Note: the PDK is modified. The flow below ran on IHP SG13G2 with a modified .lib file, in which the cells' delays, pin capacitances and power were randomly rescaled. The results are therefore not those of the original IHP SG13G2. The other PDK files (.lef, .gds, wire RC) are unchanged.

## src/rtl/uart_audio_pkg.sv

```systemverilog
// Shared constants and helpers for the UART-to-audio sample path.
package uart_audio_pkg;

  localparam int BYTE_W             = 8;
  localparam int DEF_BPS            = 24;
  localparam int DEF_FIFO_DEPTH     = 16;
  localparam int DEF_TIMEOUT_CYCLES = 10000;

  // Byte-index width for a bps-bit sample; at least 1 bit even for 8-bit samples.
  function automatic int idx_width(input int bps);
    int nb;
    nb = bps / BYTE_W;
    return (nb > 1) ? $clog2(nb) : 1;
  endfunction

endpackage

```

## src/rtl/sample_fifo.sv

```systemverilog
// Single-clock sample FIFO: push/pop, level count, full/empty; head is read combinationally.
module sample_fifo
  import uart_audio_pkg::*;
#(
  parameter  int W     = DEF_BPS,
  parameter  int DEPTH = DEF_FIFO_DEPTH,
  localparam int PTR_W = $clog2(DEPTH),
  localparam int LVL_W = $clog2(DEPTH + 1)
) (
  input  logic             in_clk,
  input  logic             in_rst,
  input  logic             in_push,
  input  logic [W-1:0]     in_data,
  input  logic             in_pop,
  output logic [W-1:0]     out_head,
  output logic [LVL_W-1:0] out_level,
  output logic             out_full,
  output logic             out_empty
);

  logic [W-1:0]     mem_q [DEPTH];
  logic [PTR_W-1:0] wr_ptr_q, rd_ptr_q;
  logic [LVL_W-1:0] level_q;
  logic             push_ok, pop_ok;

  assign out_full  = (level_q == LVL_W'(DEPTH));
  assign out_empty = (level_q == '0);
  // A full FIFO still accepts a push when a pop frees the head slot in the same cycle.
  assign pop_ok    = in_pop && !out_empty;
  assign push_ok   = in_push && (!out_full || pop_ok);

  always_ff @(posedge in_clk) begin
    if (in_rst) begin
      wr_ptr_q <= '0;
      rd_ptr_q <= '0;
      level_q  <= '0;
    end else begin
      if (push_ok) wr_ptr_q <= wr_ptr_q + PTR_W'(1);
      if (pop_ok)  rd_ptr_q <= rd_ptr_q + PTR_W'(1);
      level_q <= level_q + LVL_W'(push_ok) - LVL_W'(pop_ok);
    end
  end

  // NOTE: storage is deliberately not reset; the level gates every read, so stale words are never seen.
  always_ff @(posedge in_clk) begin
    if (push_ok) mem_q[wr_ptr_q] <= in_data;
  end

  assign out_head  = mem_q[rd_ptr_q];
  assign out_level = level_q;

endmodule

```

## src/rtl/uart_sample_sequencer.sv

```systemverilog
// Assembles little-endian UART bytes into samples, buffers them and releases one per request.
// Optional inter-byte timeout resync is enabled by defining UART_SEQ_TIMEOUT_EN.
module uart_sample_sequencer
  import uart_audio_pkg::*;
#(
  parameter  int BPS            = DEF_BPS,
  parameter  int FIFO_DEPTH     = DEF_FIFO_DEPTH,
  parameter  int TIMEOUT_CYCLES = DEF_TIMEOUT_CYCLES,
  localparam int NB             = BPS / BYTE_W,
  localparam int IDX_W          = idx_width(BPS),
  localparam int LVL_W          = $clog2(FIFO_DEPTH + 1)
) (
  input  logic              in_clk,
  input  logic              in_rst,
  input  logic              in_uart_ready,
  input  logic [BYTE_W-1:0] in_uart_frame,
  input  logic              in_sample_req,
  input  logic              in_status_clr,
  output logic [BPS-1:0]    out_sample,
  output logic              out_sample_valid,
  output logic [LVL_W-1:0]  out_fifo_level,
  output logic              out_overflow,
  output logic              out_underrun,
  output logic              out_resync
);

  logic [IDX_W-1:0] idx_q, idx_d;
  logic [BPS-1:0]   part_q, part_d, word;
  logic [BPS-1:0]   sample_q, head;
  logic             valid_q, overflow_q, underrun_q;
  logic             byte_last, push, pop, fifo_full, fifo_empty, timeout_fire;

  assign byte_last = (idx_q == IDX_W'(NB - 1));
  assign push      = in_uart_ready && byte_last;
  assign pop       = in_sample_req && !fifo_empty;

  // NOTE: combinational blocks use blocking '=' and assign every output first, so no latch is inferred.
  always_comb begin
    word = part_q;
    word[BYTE_W*(NB-1) +: BYTE_W] = in_uart_frame;
  end

  always_comb begin
    idx_d  = idx_q;
    part_d = part_q;
    if (in_uart_ready) begin
      if (byte_last) begin
        idx_d = '0;
      end else begin
        part_d[int'(idx_q)*BYTE_W +: BYTE_W] = in_uart_frame;
        idx_d = idx_q + IDX_W'(1);
      end
    end else if (timeout_fire) begin
      idx_d = '0;
    end
  end

`ifdef UART_SEQ_TIMEOUT_EN
  localparam int CNT_W = $clog2(TIMEOUT_CYCLES + 1);
  logic [CNT_W-1:0] cnt_q, cnt_d;
  logic             resync_q;

  // A byte strobe always takes priority over a timeout firing in the same cycle.
  always_comb begin
    cnt_d        = '0;
    timeout_fire = 1'b0;
    if (!in_uart_ready && idx_q != '0) begin
      if (cnt_q == CNT_W'(TIMEOUT_CYCLES - 1)) timeout_fire = 1'b1;
      else                                     cnt_d        = cnt_q + CNT_W'(1);
    end
  end

  always_ff @(posedge in_clk) begin
    if (in_rst) begin
      cnt_q    <= '0;
      resync_q <= 1'b0;
    end else begin
      cnt_q    <= cnt_d;
      resync_q <= timeout_fire;
    end
  end

  assign out_resync = resync_q;
`else
  logic unused_timeout;
  assign unused_timeout = ^TIMEOUT_CYCLES;
  assign timeout_fire   = 1'b0;
  assign out_resync     = 1'b0;
`endif

  sample_fifo #(
    .W     (BPS),
    .DEPTH (FIFO_DEPTH)
  ) u_fifo (
    .in_clk    (in_clk),
    .in_rst    (in_rst),
    .in_push   (push),
    .in_data   (word),
    .in_pop    (pop),
    .out_head  (head),
    .out_level (out_fifo_level),
    .out_full  (fifo_full),
    .out_empty (fifo_empty)
  );

  always_ff @(posedge in_clk) begin
    if (in_rst) begin
      idx_q      <= '0;
      part_q     <= '0;
      sample_q   <= '0;
      valid_q    <= 1'b0;
      overflow_q <= 1'b0;
      underrun_q <= 1'b0;
    end else begin
      idx_q      <= idx_d;
      part_q     <= part_d;
      valid_q    <= pop;
      if (pop) sample_q <= head;
      // Sticky flags: a new set event in the clearing cycle wins over the clear.
      overflow_q <= (overflow_q && !in_status_clr) || (push && fifo_full && !pop);
      underrun_q <= (underrun_q && !in_status_clr) || (in_sample_req && fifo_empty);
    end
  end

  assign out_sample       = sample_q;
  assign out_sample_valid = valid_q;
  assign out_overflow     = overflow_q;
  assign out_underrun     = underrun_q;

endmodule

```

## config.mk

```make
export PLATFORM = ihp-sg13g2
export DESIGN_NAME = uart_sample_sequencer
export DESIGN_NICKNAME = d
export VERILOG_FILES = /design/src/rtl/uart_audio_pkg.sv /design/src/rtl/sample_fifo.sv /design/src/rtl/uart_sample_sequencer.sv
export SDC_FILE = /design/constraint.sdc
export NUM_CORES = 1
export LEC_CHECK = 0
export ABC_CLOCK_PERIOD_IN_PS = 1200
export BUFFER_PORTS_ARGS = -buffer_cell sg13g2_buf_2
export CORE_MARGIN = 25
export CORE_UTILIZATION = 35
export DETAILED_ROUTE_END_ITERATION = 10
export LIB_FILES = /design/modified/sg13g2_stdcell_typ_1p20V_25C.lib
export MAX_ROUTING_LAYER = Metal4
export PLACE_DENSITY = 0.57
export RECOVER_POWER = 100
export SYNTH_ARGS = -nofsm -noshare
export SYNTH_HDL_FRONTEND = slang
export SYNTH_SLANG_ARGS = --single-unit
```

## constraint.sdc

```tcl
create_clock -name in_clk -period 1.2 [get_ports in_clk]
set_clock_uncertainty 0.2 [all_clocks]
set_input_delay 0 -clock in_clk [delete_from_list [all_inputs] [get_ports in_clk]]
set_output_delay 0 -clock in_clk [all_outputs]
set_load 0.05 [all_outputs]
```

## ihp-sg13g2_excerpts/config.mk

```make
# From ihp-sg13g2/config.mk (excerpt)
# A value set with ?= is a default, which the design's own settings replace.
export DONT_USE_CELLS += \
sg13g2_lgcp_1 \
sg13g2_sighold \
sg13g2_slgcp_1 \
sg13g2_dfrbp_2
export MIN_ROUTING_LAYER    ?= Metal2
export MAX_ROUTING_LAYER    ?= Metal5
```

## ihp-sg13g2_excerpts/tech.lef

```lef
# From ihp-sg13g2/lef/sg13g2_tech.lef (excerpt)
LAYER Metal1
  TYPE ROUTING ;
  DIRECTION HORIZONTAL ;
  PITCH 0.42 ;
  WIDTH 0.16 ;
END Metal1
LAYER Metal2
  TYPE ROUTING ;
  DIRECTION VERTICAL ;
  PITCH 0.48 ;
  WIDTH 0.20 ;
END Metal2
LAYER Metal3
  TYPE ROUTING ;
  DIRECTION HORIZONTAL ;
  PITCH 0.42 ;
  WIDTH 0.20 ;
END Metal3
LAYER Metal4
  TYPE ROUTING ;
  DIRECTION VERTICAL ;
  PITCH 0.48 ;
  WIDTH 0.20 ;
END Metal4
LAYER Metal5
  TYPE ROUTING ;
  DIRECTION HORIZONTAL ;
  PITCH 0.42 ;
  WIDTH 0.20 ;
END Metal5
# From ihp-sg13g2/lef/sg13g2_stdcell.lef (excerpt)
SITE CoreSite
  CLASS CORE ;
  SIZE 0.48 BY 3.78 ;
END CoreSite
```

## ihp-sg13g2_excerpts/setRC.tcl

```tcl
# From ihp-sg13g2/setRC.tcl (excerpt)
# kohm/um and pF/um, for estimates until the routed wires are extracted.
set_layer_rc -layer Metal2 -resistance 2.53519E-03 -capacitance 1.69121E-04
set_layer_rc -layer Metal3 -resistance 1.54329E-03 -capacitance 1.82832E-04
set_layer_rc -layer Metal4 -resistance 6.31424E-04 -capacitance 1.66454E-04
set_layer_rc -layer Metal5 -resistance 6.84051E-04 -capacitance 8.57431E-05
set_wire_rc -signal -resistance 2.07259E-03 -capacitance 1.73072E-04
set_wire_rc -clock -resistance 2.48603E-03 -capacitance 1.44812E-04
```

## ihp-sg13g2_excerpts/modified/cells.lib

```liberty
/* modified .lib: these are not the original PDK's values */
/* An excerpt, not the whole library; the values are the modified ones that the flow read. It holds,
   for a selection of cell families, the type with the most total area after synthesis of run 1. It
   also covers part of the worst setup path after synthesis of run 1. Delay tables are given for
   some arcs of that path, cut to the rows and columns near its slews and loads. Of an arc's
   conditions, only those that set its delay on the path are kept. The other tables are samples, cut
   to their first index points. Everything else is left out. */
/* /design/modified/sg13g2_stdcell_typ_1p20V_25C.lib (modified) */
library (sg13g2_stdcell_typ_1p20V_25C) {
  delay_model : table_lookup;
  capacitive_load_unit (1,pf);
  leakage_power_unit : "1pW";
  time_unit : "1ns";
  voltage_unit : "1V";
  input_threshold_pct_fall : 50;
  input_threshold_pct_rise : 50;
  nom_voltage : 1.2;
  output_threshold_pct_fall : 50;
  output_threshold_pct_rise : 50;
  slew_lower_threshold_pct_fall : 20;
  slew_lower_threshold_pct_rise : 20;
  slew_upper_threshold_pct_fall : 80;
  slew_upper_threshold_pct_rise : 80;
  power_lut_template (POWER_7x7ds1) {
    variable_1 : input_transition_time;
    variable_2 : total_output_net_capacitance;
  }
  lu_table_template (TIMING_DELAY_7x7ds1) {
    variable_1 : input_net_transition;
    variable_2 : total_output_net_capacitance;
  }
  power_lut_template (passive_POWER_7x1ds1) {
    variable_1 : input_transition_time;
  }
  cell (sg13g2_a21oi_1) {
    area : 9.072;
    cell_leakage_power : 153.399;
    pin (Y) {
      direction : "output";
      function : "!((A1*A2)+B1)";
      max_capacitance : 0.3;
    }
    pin (A1) {
      direction : "input";
      capacitance : 0.00319476;
      rise_capacitance : 0.00316508;
      fall_capacitance : 0.00322444;
    }
    pin (A2) {
      direction : "input";
      capacitance : 0.00323246;
      rise_capacitance : 0.00328157;
      fall_capacitance : 0.00318335;
    }
    pin (B1) {
      direction : "input";
      capacitance : 0.00305099;
      rise_capacitance : 0.00312573;
      fall_capacitance : 0.00297626;
    }
  }
  cell (sg13g2_a21oi_2) {
    area : 14.5152;
    pin (Y) {
      direction : "output";
      function : "!((A1*A2)+B1)";
      max_capacitance : 0.6;
      timing () {
        related_pin : "A1";
        timing_sense : negative_unate;
        timing_type : combinational;
        cell_fall (TIMING_DELAY_7x7ds1) {
          index_1 ("0.0966, 0.174");
          index_2 ("0.001, 0.0468");
          values ( \
            "0.0484302, 0.133502", \
            "0.0613056, 0.161492" \
          );
        }
      }
    }
    pin (A1) {
      direction : "input";
      capacitance : 0.00616182;
      rise_capacitance : 0.0061036;
      fall_capacitance : 0.00622004;
    }
    pin (A2) {
      direction : "input";
      capacitance : 0.0064451;
      rise_capacitance : 0.00654164;
      fall_capacitance : 0.00634855;
    }
    pin (B1) {
      direction : "input";
      capacitance : 0.00597852;
      rise_capacitance : 0.00612855;
      fall_capacitance : 0.00582847;
    }
  }
  cell (sg13g2_and4_2) {
    area : 16.3296;
    cell_leakage_power : 190.149;
    pin (X) {
      direction : "output";
      function : "(A*B*C*D)";
      max_capacitance : 0.6;
      timing () {
        related_pin : "A";
        timing_sense : positive_unate;
        timing_type : combinational;
        cell_rise (TIMING_DELAY_7x7ds1) {
          index_1 ("0.0186, 0.0966, 0.174");
          index_2 ("0.001, 0.0468, 0.078");
          values ( \
            "0.155074, 0.263537, 0.315021", \
            "0.189906, 0.298607, 0.350421", \
            "0.220746, 0.33028, 0.382141" \
          );
        }
      }
    }
    pin (A) {
      direction : "input";
      capacitance : 0.00299082;
      rise_capacitance : 0.00297984;
      fall_capacitance : 0.00300182;
    }
    pin (B) {
      direction : "input";
      capacitance : 0.00314065;
      rise_capacitance : 0.00318997;
      fall_capacitance : 0.00309135;
    }
    pin (C) {
      direction : "input";
      capacitance : 0.00313789;
      rise_capacitance : 0.00319888;
      fall_capacitance : 0.00307691;
    }
    pin (D) {
      direction : "input";
      capacitance : 0.00314635;
      rise_capacitance : 0.00321919;
      fall_capacitance : 0.00307351;
    }
  }
  cell (sg13g2_buf_8) {
    area : 23.5872;
    cell_leakage_power : 568.006;
    pin (X) {
      direction : "output";
      function : "A";
      max_capacitance : 2.4;
      timing () {
        related_pin : "A";
        timing_sense : positive_unate;
        timing_type : combinational;
        cell_rise (TIMING_DELAY_7x7ds1) {
          index_1 ("0.0186, 0.0966, 0.174");
          index_2 ("0.001, 0.1872");
          values ( \
            "0.0424615, 0.0978204", \
            "0.0711957, 0.127448", \
            "0.0898898, 0.147635" \
          );
        }
        cell_fall (TIMING_DELAY_7x7ds1) {
          index_1 ("0.0186, 0.0966, 0.174");
          index_2 ("0.001, 0.1872");
          values ( \
            "0.047911, 0.0977238", \
            "0.0761505, 0.126883", \
            "0.0949521, 0.147329" \
          );
        }
      }
      internal_power () {
        related_pin : "A";
        rise_power (POWER_7x7ds1) {
          index_1 ("0.0186, 0.0966");
          index_2 ("0.001, 0.1872, 0.312");
          values ( \
            "0.0273104, 0.0304339, 0.0305919", \
            "0.0267725, 0.0289338, 0.0296811" \
          );
        }
      }
    }
    pin (A) {
      direction : "input";
      capacitance : 0.00856578;
      rise_capacitance : 0.00870885;
      fall_capacitance : 0.00842272;
    }
  }
  cell (sg13g2_dfrbpq_1) {
    area : 48.9888;
    cell_leakage_power : 827.036;
    pin (Q) {
      direction : "output";
      function : "IQ";
      max_capacitance : 0.3;
      timing () {
        related_pin : "CLK";
        timing_sense : non_unate;
        timing_type : rising_edge;
        cell_fall (TIMING_DELAY_7x7ds1) {
          index_1 ("0.0186, 0.0966, 0.174");
          index_2 ("0.0648, 0.108, 0.18");
          values ( \
            "0.216618, 0.285446, 0.399926", \
            "0.243865, 0.312584, 0.427396", \
            "0.262007, 0.330724, 0.445175" \
          );
        }
      }
    }
    pin (CLK) {
      direction : "input";
      capacitance : 0.00337901;
      rise_capacitance : 0.00362261;
      fall_capacitance : 0.00309481;
      internal_power () {
        rise_power (passive_POWER_7x1ds1) {
          index_1 ("0.0186, 0.0966");
          values ( \
            "0.0082851, 0.00799537" \
          );
        }
      }
    }
    pin (D) {
      direction : "input";
      capacitance : 0.00173194;
      rise_capacitance : 0.00171963;
      fall_capacitance : 0.00174426;
    }
    pin (RESET_B) {
      direction : "input";
      capacitance : 0.00620573;
      rise_capacitance : 0.00621784;
      fall_capacitance : 0.00619562;
    }
    ff (IQ,IQN) {
      clear : "RESET_B'";
      clocked_on : "CLK";
      next_state : "D";
    }
  }
  cell (sg13g2_inv_1) {
    area : 5.4432;
    cell_leakage_power : 52.9227;
    pin (Y) {
      direction : "output";
      function : "!(A)";
      max_capacitance : 0.3;
      timing () {
        related_pin : "A";
        timing_sense : negative_unate;
        timing_type : combinational;
        cell_rise (TIMING_DELAY_7x7ds1) {
          index_1 ("0.0186, 0.0966");
          index_2 ("0.001, 0.0234, 0.039");
          values ( \
            "0.0168631, 0.0696155, 0.105072", \
            "0.0326634, 0.104451, 0.14132" \
          );
        }
      }
    }
    pin (A) {
      direction : "input";
      capacitance : 0.00263805;
      rise_capacitance : 0.00268566;
      fall_capacitance : 0.00259045;
    }
  }
  cell (sg13g2_mux2_1) {
    area : 18.144;
    cell_leakage_power : 389.216;
    pin (X) {
      direction : "output";
      function : "(!S*A0)+(S*A1)";
      max_capacitance : 0.3;
      internal_power () {
        related_pin : "S";
        rise_power (POWER_7x7ds1) {
          index_1 ("0.0186, 0.0966");
          index_2 ("0.001, 0.0234");
          values ( \
            "0.00526453, 0.00548527", \
            "0.00521155, 0.0054211" \
          );
        }
      }
    }
    pin (A0) {
      direction : "input";
      capacitance : 0.0030308;
      rise_capacitance : 0.00307708;
      fall_capacitance : 0.00298451;
    }
    pin (A1) {
      direction : "input";
      capacitance : 0.00314422;
      rise_capacitance : 0.00319032;
      fall_capacitance : 0.00309813;
    }
    pin (S) {
      direction : "input";
      capacitance : 0.00550484;
      rise_capacitance : 0.00555528;
      fall_capacitance : 0.00545439;
    }
  }
  cell (sg13g2_mux2_2) {
    area : 19.9584;
    pin (X) {
      direction : "output";
      function : "(!S*A0)+(S*A1)";
      max_capacitance : 0.6;
      timing () {
        related_pin : "S";
        timing_sense : negative_unate;
        timing_type : combinational;
        when : "(A0 * !A1)";
        cell_fall (TIMING_DELAY_7x7ds1) {
          index_1 ("0.0186, 0.0966");
          index_2 ("0.001, 0.0468, 0.078");
          values ( \
            "0.11997, 0.178916, 0.207443", \
            "0.144988, 0.204122, 0.232502" \
          );
        }
      }
    }
    pin (A0) {
      direction : "input";
      capacitance : 0.00302157;
      rise_capacitance : 0.00306459;
      fall_capacitance : 0.00297853;
    }
    pin (A1) {
      direction : "input";
      capacitance : 0.00313404;
      rise_capacitance : 0.00317722;
      fall_capacitance : 0.00309087;
    }
    pin (S) {
      direction : "input";
      capacitance : 0.00549598;
      rise_capacitance : 0.00554657;
      fall_capacitance : 0.00544537;
    }
  }
  cell (sg13g2_nand3_1) {
    area : 9.072;
    cell_leakage_power : 121.187;
    pin (Y) {
      direction : "output";
      function : "!(A*B*C)";
      max_capacitance : 0.3;
      timing () {
        related_pin : "A";
        timing_sense : negative_unate;
        timing_type : combinational;
        cell_rise (TIMING_DELAY_7x7ds1) {
          index_1 ("0.0186, 0.0966, 0.174");
          index_2 ("0.001, 0.0234");
          values ( \
            "0.0156273, 0.0545262", \
            "0.0300695, 0.0807445", \
            "0.0372359, 0.101579" \
          );
        }
      }
    }
    pin (A) {
      direction : "input";
      capacitance : 0.00391649;
      rise_capacitance : 0.00396541;
      fall_capacitance : 0.00386757;
    }
    pin (B) {
      direction : "input";
      capacitance : 0.00409291;
      rise_capacitance : 0.00423628;
      fall_capacitance : 0.00394954;
    }
    pin (C) {
      direction : "input";
      capacitance : 0.00405167;
      rise_capacitance : 0.00421634;
      fall_capacitance : 0.003887;
    }
  }
  cell (sg13g2_nor2_1) {
    area : 7.2576;
    cell_leakage_power : 104.484;
    pin (Y) {
      direction : "output";
      function : "!(A+B)";
      max_capacitance : 0.3;
    }
    pin (A) {
      direction : "input";
      capacitance : 0.00386166;
      rise_capacitance : 0.00382547;
      fall_capacitance : 0.00389786;
    }
    pin (B) {
      direction : "input";
      capacitance : 0.00370721;
      rise_capacitance : 0.00380082;
      fall_capacitance : 0.00361358;
    }
  }
  cell (sg13g2_nor4_2) {
    area : 21.7728;
    pin (Y) {
      direction : "output";
      function : "!(A+B+C+D)";
      max_capacitance : 0.6;
      timing () {
        related_pin : "A";
        timing_sense : negative_unate;
        timing_type : combinational;
        cell_rise (TIMING_DELAY_7x7ds1) {
          index_1 ("0.0186, 0.0966, 0.174");
          index_2 ("0.001, 0.0468");
          values ( \
            "0.0945234, 0.328197", \
            "0.116161, 0.350302", \
            "0.130317, 0.366906" \
          );
        }
      }
    }
    pin (A) {
      direction : "input";
      capacitance : 0.00731378;
      rise_capacitance : 0.00722928;
      fall_capacitance : 0.00739826;
    }
    pin (B) {
      direction : "input";
      capacitance : 0.00726079;
      rise_capacitance : 0.00723876;
      fall_capacitance : 0.00728281;
    }
    pin (C) {
      direction : "input";
      capacitance : 0.00720352;
      rise_capacitance : 0.00723919;
      fall_capacitance : 0.00716784;
    }
    pin (D) {
      direction : "input";
      capacitance : 0.00702814;
      rise_capacitance : 0.00726272;
      fall_capacitance : 0.00679356;
    }
  }
  cell (sg13g2_o21ai_1) {
    area : 9.072;
    cell_leakage_power : 119.042;
    pin (Y) {
      direction : "output";
      function : "!((A1+A2)*B1)";
      max_capacitance : 0.3;
      timing () {
        related_pin : "A1";
        timing_sense : negative_unate;
        timing_type : combinational;
        cell_rise (TIMING_DELAY_7x7ds1) {
          index_1 ("0.0186, 0.0966, 0.174");
          index_2 ("0.001, 0.0234");
          values ( \
            "0.0534732, 0.178902", \
            "0.0762786, 0.204826", \
            "0.0911072, 0.227012" \
          );
        }
      }
    }
    pin (A1) {
      direction : "input";
      capacitance : 0.00407958;
      rise_capacitance : 0.00419166;
      fall_capacitance : 0.00396749;
    }
    pin (A2) {
      direction : "input";
      capacitance : 0.00404213;
      rise_capacitance : 0.00426832;
      fall_capacitance : 0.00381593;
    }
    pin (B1) {
      direction : "input";
      capacitance : 0.00388365;
      rise_capacitance : 0.00399254;
      fall_capacitance : 0.00377476;
    }
  }
  cell (sg13g2_or3_1) {
    area : 12.7008;
    cell_leakage_power : 99.9769;
    pin (X) {
      direction : "output";
      function : "(A+B+C)";
      max_capacitance : 0.3;
      timing () {
        related_pin : "A";
        timing_sense : positive_unate;
        timing_type : combinational;
        cell_rise (TIMING_DELAY_7x7ds1) {
          index_1 ("0.0186, 0.0966, 0.174");
          index_2 ("0.001, 0.0234");
          values ( \
            "0.0593919, 0.121621", \
            "0.0970066, 0.159599", \
            "0.12258, 0.186177" \
          );
        }
      }
    }
    pin (A) {
      direction : "input";
      capacitance : 0.00311308;
      rise_capacitance : 0.00312577;
      fall_capacitance : 0.00310039;
    }
    pin (B) {
      direction : "input";
      capacitance : 0.00303316;
      rise_capacitance : 0.00307726;
      fall_capacitance : 0.00298906;
    }
    pin (C) {
      direction : "input";
      capacitance : 0.0028837;
      rise_capacitance : 0.00299927;
      fall_capacitance : 0.00276814;
    }
  }
  cell (sg13g2_tiehi) {
    area : 7.2576;
    cell_leakage_power : 55.1628;
    pin (L_HI) {
      direction : "output";
      function : "1";
    }
  }
  cell (sg13g2_xnor2_1) {
    area : 14.5152;
    cell_leakage_power : 225.93;
    pin (Y) {
      direction : "output";
      function : "!(A^B)";
      max_capacitance : 0.3;
      timing () {
        related_pin : "A";
        timing_sense : non_unate;
        timing_type : combinational;
        cell_rise (TIMING_DELAY_7x7ds1) {
          index_1 ("0.0186, 0.0966");
          index_2 ("0.001, 0.0234, 0.039");
          values ( \
            "0.0397092, 0.136083, 0.201733", \
            "0.0598146, 0.159566, 0.225482" \
          );
        }
      }
    }
    pin (A) {
      direction : "input";
      capacitance : 0.0075332;
      rise_capacitance : 0.00757767;
      fall_capacitance : 0.00748872;
    }
    pin (B) {
      direction : "input";
      capacitance : 0.00681834;
      rise_capacitance : 0.00684688;
      fall_capacitance : 0.00678979;
    }
  }
}
```

Results with the modified .lib:
-- Cells and area after synthesis of run 1, for the excerpt's cell types
- instances and area (cell type ; number ; area of all instances (µm²)):
    dfrbpq_1 ; 442 ; 21653.0
    mux2_1 ; 379 ; 6876.6
    buf_8 ; 57 ; 1344.5
    mux2_2 ; 56 ; 1117.7
    nand3_1 ; 92 ; 834.6
    a21oi_1 ; 28 ; 254.0
    nor2_1 ; 10 ; 72.6
    inv_1 ; 10 ; 54.4
    and4_2 ; 3 ; 49.0
    xnor2_1 ; 3 ; 43.5
    o21ai_1 ; 3 ; 27.2
    or3_1 ; 2 ; 25.4
    nor4_2 ; 1 ; 21.8
    a21oi_2 ; 1 ; 14.5
    tiehi ; 1 ; 7.3
    types not in the excerpt (22) ; 314 ; 5934.9
    all cells ; 1402 ; 38331.0

-- Cell delays on the worst setup path before layout of run 1
OpenSTA, ideal clock, no wires.
- path type: register -> register
- clock arrival at the launching flip-flop: 0.0000 ns
- arc by arc (cell type ; pins ; edge in and out ; slew at the input (ns) ; load capacitance (pF) ; cell delay (ns) ; arrival at the output (ns)):
    dfrbpq_1 ; CLK->Q ; rise->fall ; 0.0000 ; 0.0668 ; 0.2132 ; 0.2132
    buf_16 ; A->X ; fall->fall ; 0.1497 ; 0.0304 ; 0.0931 ; 0.3063
    nor4_2 ; A->Y ; fall->rise ; 0.0204 ; 0.0166 ; 0.1746 ; 0.4809
    a21oi_2 ; A1->Y ; rise->fall ; 0.1689 ; 0.0176 ; 0.0965 ; 0.5774
    buf_8 ; A->X ; fall->fall ; 0.0707 ; 0.0520 ; 0.0806 ; 0.6580
    buf_16 ; A->X ; fall->fall ; 0.0276 ; 0.0444 ; 0.0571 ; 0.7151
    nand3_1 ; A->Y ; fall->rise ; 0.0186 ; 0.0087 ; 0.0290 ; 0.7442
    buf_8 ; A->X ; rise->rise ; 0.0352 ; 0.0569 ; 0.0653 ; 0.8094
    buf_16 ; A->X ; rise->rise ; 0.0319 ; 0.0555 ; 0.0556 ; 0.8651
    mux2_2 ; S->X ; rise->fall ; 0.0215 ; 0.0017 ; 0.1218 ; 0.9869
- arrival: 0.9869 ns
- required time: 0.9135 ns
- slack: -0.0734 ns

Results with the modified .lib:
==> flow_metrics.py, run 1 <==
metrics = {
    "worst_setup_path": {
        "critical-path-top-delay-family": "buffers and inverters",
        "start_kind": "primary input",
        "crit_chain": "dlygate4sd3_1 -> buf_2 -> nand3b_1 -> buf_4 -> a21oi_2 -> buf_8 -> and4_2 -> buf_2 -> buf_8 -> mux2_1",
        "reg2reg_depth": 5,
        "critPathBufInv": 6,
        "cp.required_ns": 1.13,
        "end_kind": "register",
        "critPathArrivalTime_ns": 1.09,
        "ff2ff_setup_slack_ns": 0.04,
        "cp_max_fo": 7,
        "critical_path_cell_count": 10,
        "critPathKind": "in2reg",
        "slowest_delay_ns": 0.26,
        "cpMaxStageDelayCell": "dlygate4sd3_1",
    },
    "routing": {
        "ant_nets": 0,
        "wl_metal4_um": 472,
        "avgRoutedWirePerCell_um": 33.44,
        "wl_metal3_mm": 32.38,
        "routed_wl_mm": 69.16,
        "num_vias": 12080,
        "via_per_inst": 5.839,
        "wl_metal2_mm": 36.30,
        "post-route-drc-count": 0,
        "first_pass_iters": 4,
        "initialDrtViolationCount": 475,
    },
    "sta": {
        "hold_violations": 0,
        "post-route-period-util_pct": 96.78,
        "setup_viol": 0,
        "rsz0062_at_grt": "yes",
        "fin_ws_ns": 0.03867,
        "timing.hold.ws_ns": 0.01234,
        "slew-limit-headroom_pct": 89.73,
        "maxSlewViolCount": 0,
        "worstMarginPinSlew_ns": 0.2576,
        "max_freq_mhz": 861.1,
        "fanout_violations": 0,
        "post-route-min-period_ns": 1.161,
    },
    "global_route": {
        "grt_overflow_total": 0,
        "grt_max_degree": 9,
        "grt_usage_pct": 8.643,
        "grt_pass1_wl_mm": 103.7,
        "grt_pass1_vias": 13450,
        "antenna_found_initial": 0,
    },
    "die": {
        "fp.dieArea_um2": 145100,
        "dieWidth_um": 380.9,
        "io_pins": 46,
        "rows": 87,
        "core_region_area_um2": 108600,
        "start_util_pct": 35.29,
        "tap_cells": 0,
        "die_h_um": 380.9,
    },
    "place": {
        "place_hpwl_mm": 51.63,
        "io_buffers": 44,
        "post-place-ws_ns": -0.2447,
        "placed_area_um2": 42370,
        "routabilityCongestion": 0.5472,
    },
    "cells_and_area": {
        "post_route_cells_drive_above_1_share_pct": 14.60,
        "nets": 2082,
        "fillers": 6187,
        "area_delta_synth_final_pct": 19.87,
        "antenna_cells": 0,
        "final_area_um2": 45950,
    },
    "power_and_ir_drop": {
        "peakVddDrop_mv": 11.03,
        "cellPowerDensity_nw_per_um2": 578.5,
        "leakage_nw": 4246,
    },
    "synth": {
        "netlist_top_cells_area": "dfrbpq_1, mux2_1, mux4_1",
        "synth_area_per_cell_um2": 27.34,
        "post-synth-top-count-cell": "dfrbpq_1",
        "synthFlopType": "dfrbpq_1",
        "yosysSeqAreaShare_pct": 56.49,
        "synth_commonest_cells": "dfrbpq_1, mux2_1, mux4_1",
        "netlist_instances": 1402,
        "yosysWarnings": 1,
        "ys_seq_elements": 442,
        "syn_area_um2": 38330,
        "yosysTopAreaCell": "dfrbpq_1",
        "synth.top_cell.area_share_pct": 56.49,
        "ys_types": 37,
    },
    "cts": {
        "clk_latency_ns": 0.22,
        "h-tree-depth": 3,
        "cts_root_buffer": "buf_16",
        "clkTransAtPathRegs_ns": 0.02,
        "cts_tree": "built",
        "cts_sinks": 442,
        "cts_buffers": 65,
        "cts_buffer_depth": 3,
    },
    "status": {
        "outcome": "finished clean",
    },
    "worst_hold_path": {
        "holdPathStages": 2,
        "worstHoldPathType": "reg2reg",
    },
    "job": {
        "max_cap_violations": 0,
    },
}
-- routing by layer --
layer	up-vias	track usage, %	share of wire, %
Metal3	77	10.90	47
Metal1	6461	-	-
Metal4	0	0.05822	0.68
Metal2	5538	14.40	52
Metal5	-	-	0
-- final timing paths --
path,startpoint,endpoint
worst max-delay path,in_uart_ready,u_fifo.mem_q[15][12]$_DFFE_PP_
worst max register to register,u_fifo.wr_ptr_q[1]$_SDFFE_PP0P_,u_fifo.mem_q[15][12]$_DFFE_PP_
worst min register to register,out_sample[5]$_SDFFE_PP0P_,out_sample[5]$_SDFFE_PP0P_
worst min-delay path,out_sample[5]$_SDFFE_PP0P_,out_sample[5]$_SDFFE_PP0P_
-- flip-flops by register name, indices dropped and copies added (netlist names) --
name / flops
idx_q: 2
out_overflow: 1
out_sample: 24
out_sample_valid: 1
out_underrun: 1
part_q: 16
u_fifo.mem_q: 384
u_fifo.out_level: 5
u_fifo.rd_ptr_q: 4
u_fifo.wr_ptr_q: 4
-- through the flow --
step	util, %	power, W	setup TNS [ns]	cells
floorplan	-	0.01593	-0.4973	1843
global placement	39.01	0.01613	-33.37	1962
detailed placement	39.01	0.01613	-33.72	1962
CTS	42.14	0.02673	0	2056
global route	42.31	0.02737	-0.1412	2068
finish	42.31	0.02658	0	2068
-- cell usage in the layout, fill, tap and decap left out, drive strengths merged --
master	instances
tiehi	442
dfrbpq	442
mux2	435
buf	375
mux4	96
nand3	92
nand2	34
a21oi	29
nand4	28
dlygate4sd3	20
nor2	12
inv	12
nor3	8
nor2b	8
nand2b	7
and4	4
nand3b	3
and2	3
a21o	3
o21ai	3
xnor2	3
or3	3
nor4	3
or4	1
and3	1
tielo	1
-- worst register-to-register path, stage delays in order, from the launching register on --
cell      delay (ns)
dfrbpq_1        0.17
and2_1          0.16
and4_2          0.27
buf_2           0.08
buf_8           0.06
mux2_1          0.12
-- cell families after synthesis --
group / after synthesis / synth area share (%)
flip-flops: 442 / 56.49
other: 2 / 0.03787
buffers and inverters: 182 / 7.039
AO/OA/AOI/OAI: 35 / 0.8710
AND/OR/NAND/NOR: 207 / 5.051
XOR/XNOR: 3 / 0.1136
multiplexers: 531 / 30.40
-- power by group --
group          internal, W  switching, W  total, W
clock              0.00586       0.00464    0.0105
sequential          0.0152     0.0000851    0.0153
combinational     0.000245      0.000554  0.000799
total               0.0213       0.00528    0.0266
-- layout make-up --
| class | instances | area [µm²] | area share [%] |
|---|---|---|---|
| multi-input combinational | 776 | 13970 | 30.41 |
| tie | 443 | 3215 | 6.997 |
| inverter | 11 | 61.69 | 0.1343 |
| timing repair buffer | 330 | 4072 | 8.861 |
| clock buffer | 65 | 2948 | 6.417 |
| sequential | 442 | 21660 | 47.14 |
| clock inverter | 1 | 18.14 | 0.03949 |
-- what timing repair did --
| action | CTS | global route |
|---|---|---|
| pin swaps | 0 | 4 |
| endpoints found under the setup margin | 356 | 161 |
| gates resized for setup | 0 | 22 |
| hold buffers | 20 | 0 |
| endpoints found under the hold margin | 169 | 0 |
| cloned | 0 | 0 |
| setup buffers | 8 | 12 |
Note: power is estimated with default switching activity, not from simulation.
==> inputs of run 2 (changes only) <==
ABC_CLOCK_PERIOD_IN_PS = 1450   (was 1200)
PLACE_DENSITY = 0.55   (was 0.57)
clock period = 1.45 ns   (was 1.2 ns; I/O delays follow)
Results with the modified .lib:
==> run 2 against run 1 <==
Combinational power decreased by 17%. Sequential share of layout area grew 1.7 points. Die area unchanged. Worst hold slack better by 0.00066 ns. Critical path depth shrank 1. First-iteration DRC count fell by 13%. Critical endpoint is now u_fifo.mem_q[13][22]$_DFFE_PP_. Register-to-register slack better by 0.05 ns. Sequential power down 18%. Via count is 1.6% lower.
==> flow_metrics.py, run 2 (synthesized netlist as in run 1, its figures left out) <==
metrics = {
    "status": {
        "outcome": "finished clean",
    },
    "worst_hold_path": {
        "worstHoldPathType": "reg2reg",
        "holdPathEnd": "out_sample[2]$_SDFFE_PP0P_",
        "hp-start": "out_sample[2]$_SDFFE_PP0P_",
        "holdPathStages": 2,
    },
    "die": {
        "start_util_pct": 35.29,
        "tap_cells": 0,
        "dieWidth_um": 380.9,
        "fp.dieArea_um2": 145100,
        "rows": 87,
        "io_pins": 46,
        "die_h_um": 380.9,
        "core_region_area_um2": 108600,
    },
    "routing": {
        "first_pass_iters": 4,
        "routed_wl_mm": 69.02,
        "ant_nets": 0,
        "initialDrtViolationCount": 413,
        "avgRoutedWirePerCell_um": 34.23,
        "post-route-drc-count": 0,
        "num_vias": 11880,
        "via_per_inst": 5.892,
    },
    "cts": {
        "cts_root_buffer": "buf_16",
        "clkTransAtPathRegs_ns": 0.02,
        "cts_buffer_depth": 3,
        "cts_buffers": 65,
        "clk_latency_ns": 0.21,
        "cts_sinks": 442,
        "h-tree-depth": 3,
        "cts_tree": "built",
    },
    "worst_setup_path": {
        "reg2reg_depth": 7,
        "start_kind": "primary input",
        "ff2ff_setup_slack_ns": 0.09,
        "critPathKind": "in2reg",
        "r2r-end": "u_fifo.mem_q[13][22]$_DFFE_PP_",
        "cp_max_fo": 8,
        "reg2reg_from": "idx_q[0]$_SDFFE_PP0P_",
        "end_kind": "register",
        "critPathArrivalTime_ns": 1.30,
        "cp.required_ns": 1.37,
    },
    "sta": {
        "hold_violations": 0,
        "max_freq_mhz": 726.5,
        "rsz0062_at_grt": "no",
        "maxSlewViolCount": 0,
        "slew-limit-headroom_pct": 85.62,
        "timing.hold.ws_ns": 0.01299,
        "post-route-min-period_ns": 1.376,
        "post-route-period-util_pct": 94.93,
        "fin_ws_ns": 0.07354,
        "worstMarginPinSlew_ns": 0.3605,
        "fanout_violations": 0,
        "setup_tns_ns": 0,
        "setup_viol": 0,
    },
    "cells_and_area": {
        "multi_input_area_um2": 13970,
        "fillers": 6351,
        "area_delta_synth_final_pct": 15.75,
        "largest_reg_flops": 384,
        "regArea_um2": 21650,
        "antenna_cells": 0,
        "nets": 2030,
        "top_register": "u_fifo.mem_q",
        "post_route_cells_drive_above_1_share_pct": 10.07,
        "final_cell_mix": "dfrbpq_1, tiehi, mux2_1",
        "finalNonFillerCells": 2016,
    },
    "place": {
        "place_hpwl_mm": 51.25,
        "placed_cells": 1925,
        "io_buffers": 44,
        "routabilityCongestion": 0.5517,
        "post-place-ws_ns": 0.01740,
    },
    "power_and_ir_drop": {
        "leakage_nw": 4297,
        "cellPowerDensity_nw_per_um2": 496.3,
        "peakVddDrop_mv": 21.41,
    },
    "global_route": {
        "grt_overflow_total": 0,
        "grt_pass1_wl_mm": 103.6,
        "grt_pass1_vias": 13470,
        "antenna_found_initial": 0,
        "grt_usage_pct": 8.648,
        "grt_max_degree": 9,
    },
    "job": {
        "max_cap_violations": 0,
    },
}
==> run 2: changes by cell type in the layout (fill, tap and decap cells not counted), sizes merged <==
cell / delta
buf: -52
==> run 2: where the power goes <==
part           switching (W)  internal (W)  total (W)
sequential         0.0000721        0.0126     0.0126
clock                0.00386       0.00485    0.00871
combinational       0.000471      0.000193   0.000664
total                0.00440        0.0176     0.0220
==> run 2: stage by stage <==
step | util, % | area [µm²] | total power, W
6_report | 40.85 | 44370 | 0.02202
5_1_grt | 40.85 | 44370 | 0.02266
4_1_cts | 41.01 | 44530 | 0.02216
3_5_place_dp | 37.97 | 41240 | 0.01335
3_3_place_gp | 37.97 | 41240 | 0.01335
2_1_floorplan | - | 41530 | 0.01318
==> run 2: area by class of cell <==
cell class                      instances  share of cell area, %
Clock inverter                          1                0.04089
Timing Repair Buffer                  278                  5.648
Inverter                               11                 0.1390
Multi-Input combinational cell        776                  31.48
Tie cell                              443                  7.247
Sequential cell                       442                  48.80
Clock buffer                           65                  6.645
==> run 2: metal layers <==
metal   track usage (%)  wire, µm  up-vias
Metal5                -         0        -
Metal1                -         -     6345
Metal3            11.03     32750       84
Metal2            14.18     35580     5450
Metal4           0.1397       687        0
==> run 2: worst max-delay path, cell delays in order <==
cell and delay (ns):
dlygate4sd3_1 0.27, buf_1 0.12, nand3b_1 0.12, a21oi_2 0.08, buf_8 0.07, buf_1 0.09
and4_2 0.27, buf_2 0.15, mux2_1 0.14
==> run 2: worst max-delay path by stage <==
| stage | start | end | slack, ns | depth (start not counted) |
|---|---|---|---|---|
| 2_1_floorplan | u_fifo.out_level[3]$_SDFF_PP0_ | u_fifo.mem_q[4][10]$_DFFE_PP_ | 0.18 | 9 |
| 6_report | in_uart_ready | u_fifo.mem_q[13][22]$_DFFE_PP_ | 0.07 | 9 |
| 3_5_place_dp | idx_q[0]$_SDFFE_PP0P_ | u_fifo.mem_q[1][8]$_DFFE_PP_ | 0.02 | 6 |
| 4_1_cts | idx_q[0]$_SDFFE_PP0P_ | u_fifo.mem_q[1][10]$_DFFE_PP_ | 0.009 | 6 |
| 5_1_grt | idx_q[0]$_SDFFE_PP0P_ | u_fifo.mem_q[13][3]$_DFFE_PP_ | 0.009 | 7 |
| 3_3_place_gp | idx_q[0]$_SDFFE_PP0P_ | u_fifo.mem_q[1][18]$_DFFE_PP_ | 0.04 | 6 |
==> run 2: repair_timing <==
action,4_1_cts,5_1_grt
hold endpoints to repair,170,0
setup buffers,0,5
endpoints found under the setup margin,0,89
hold buffers,20,0
resized for setup,0,0
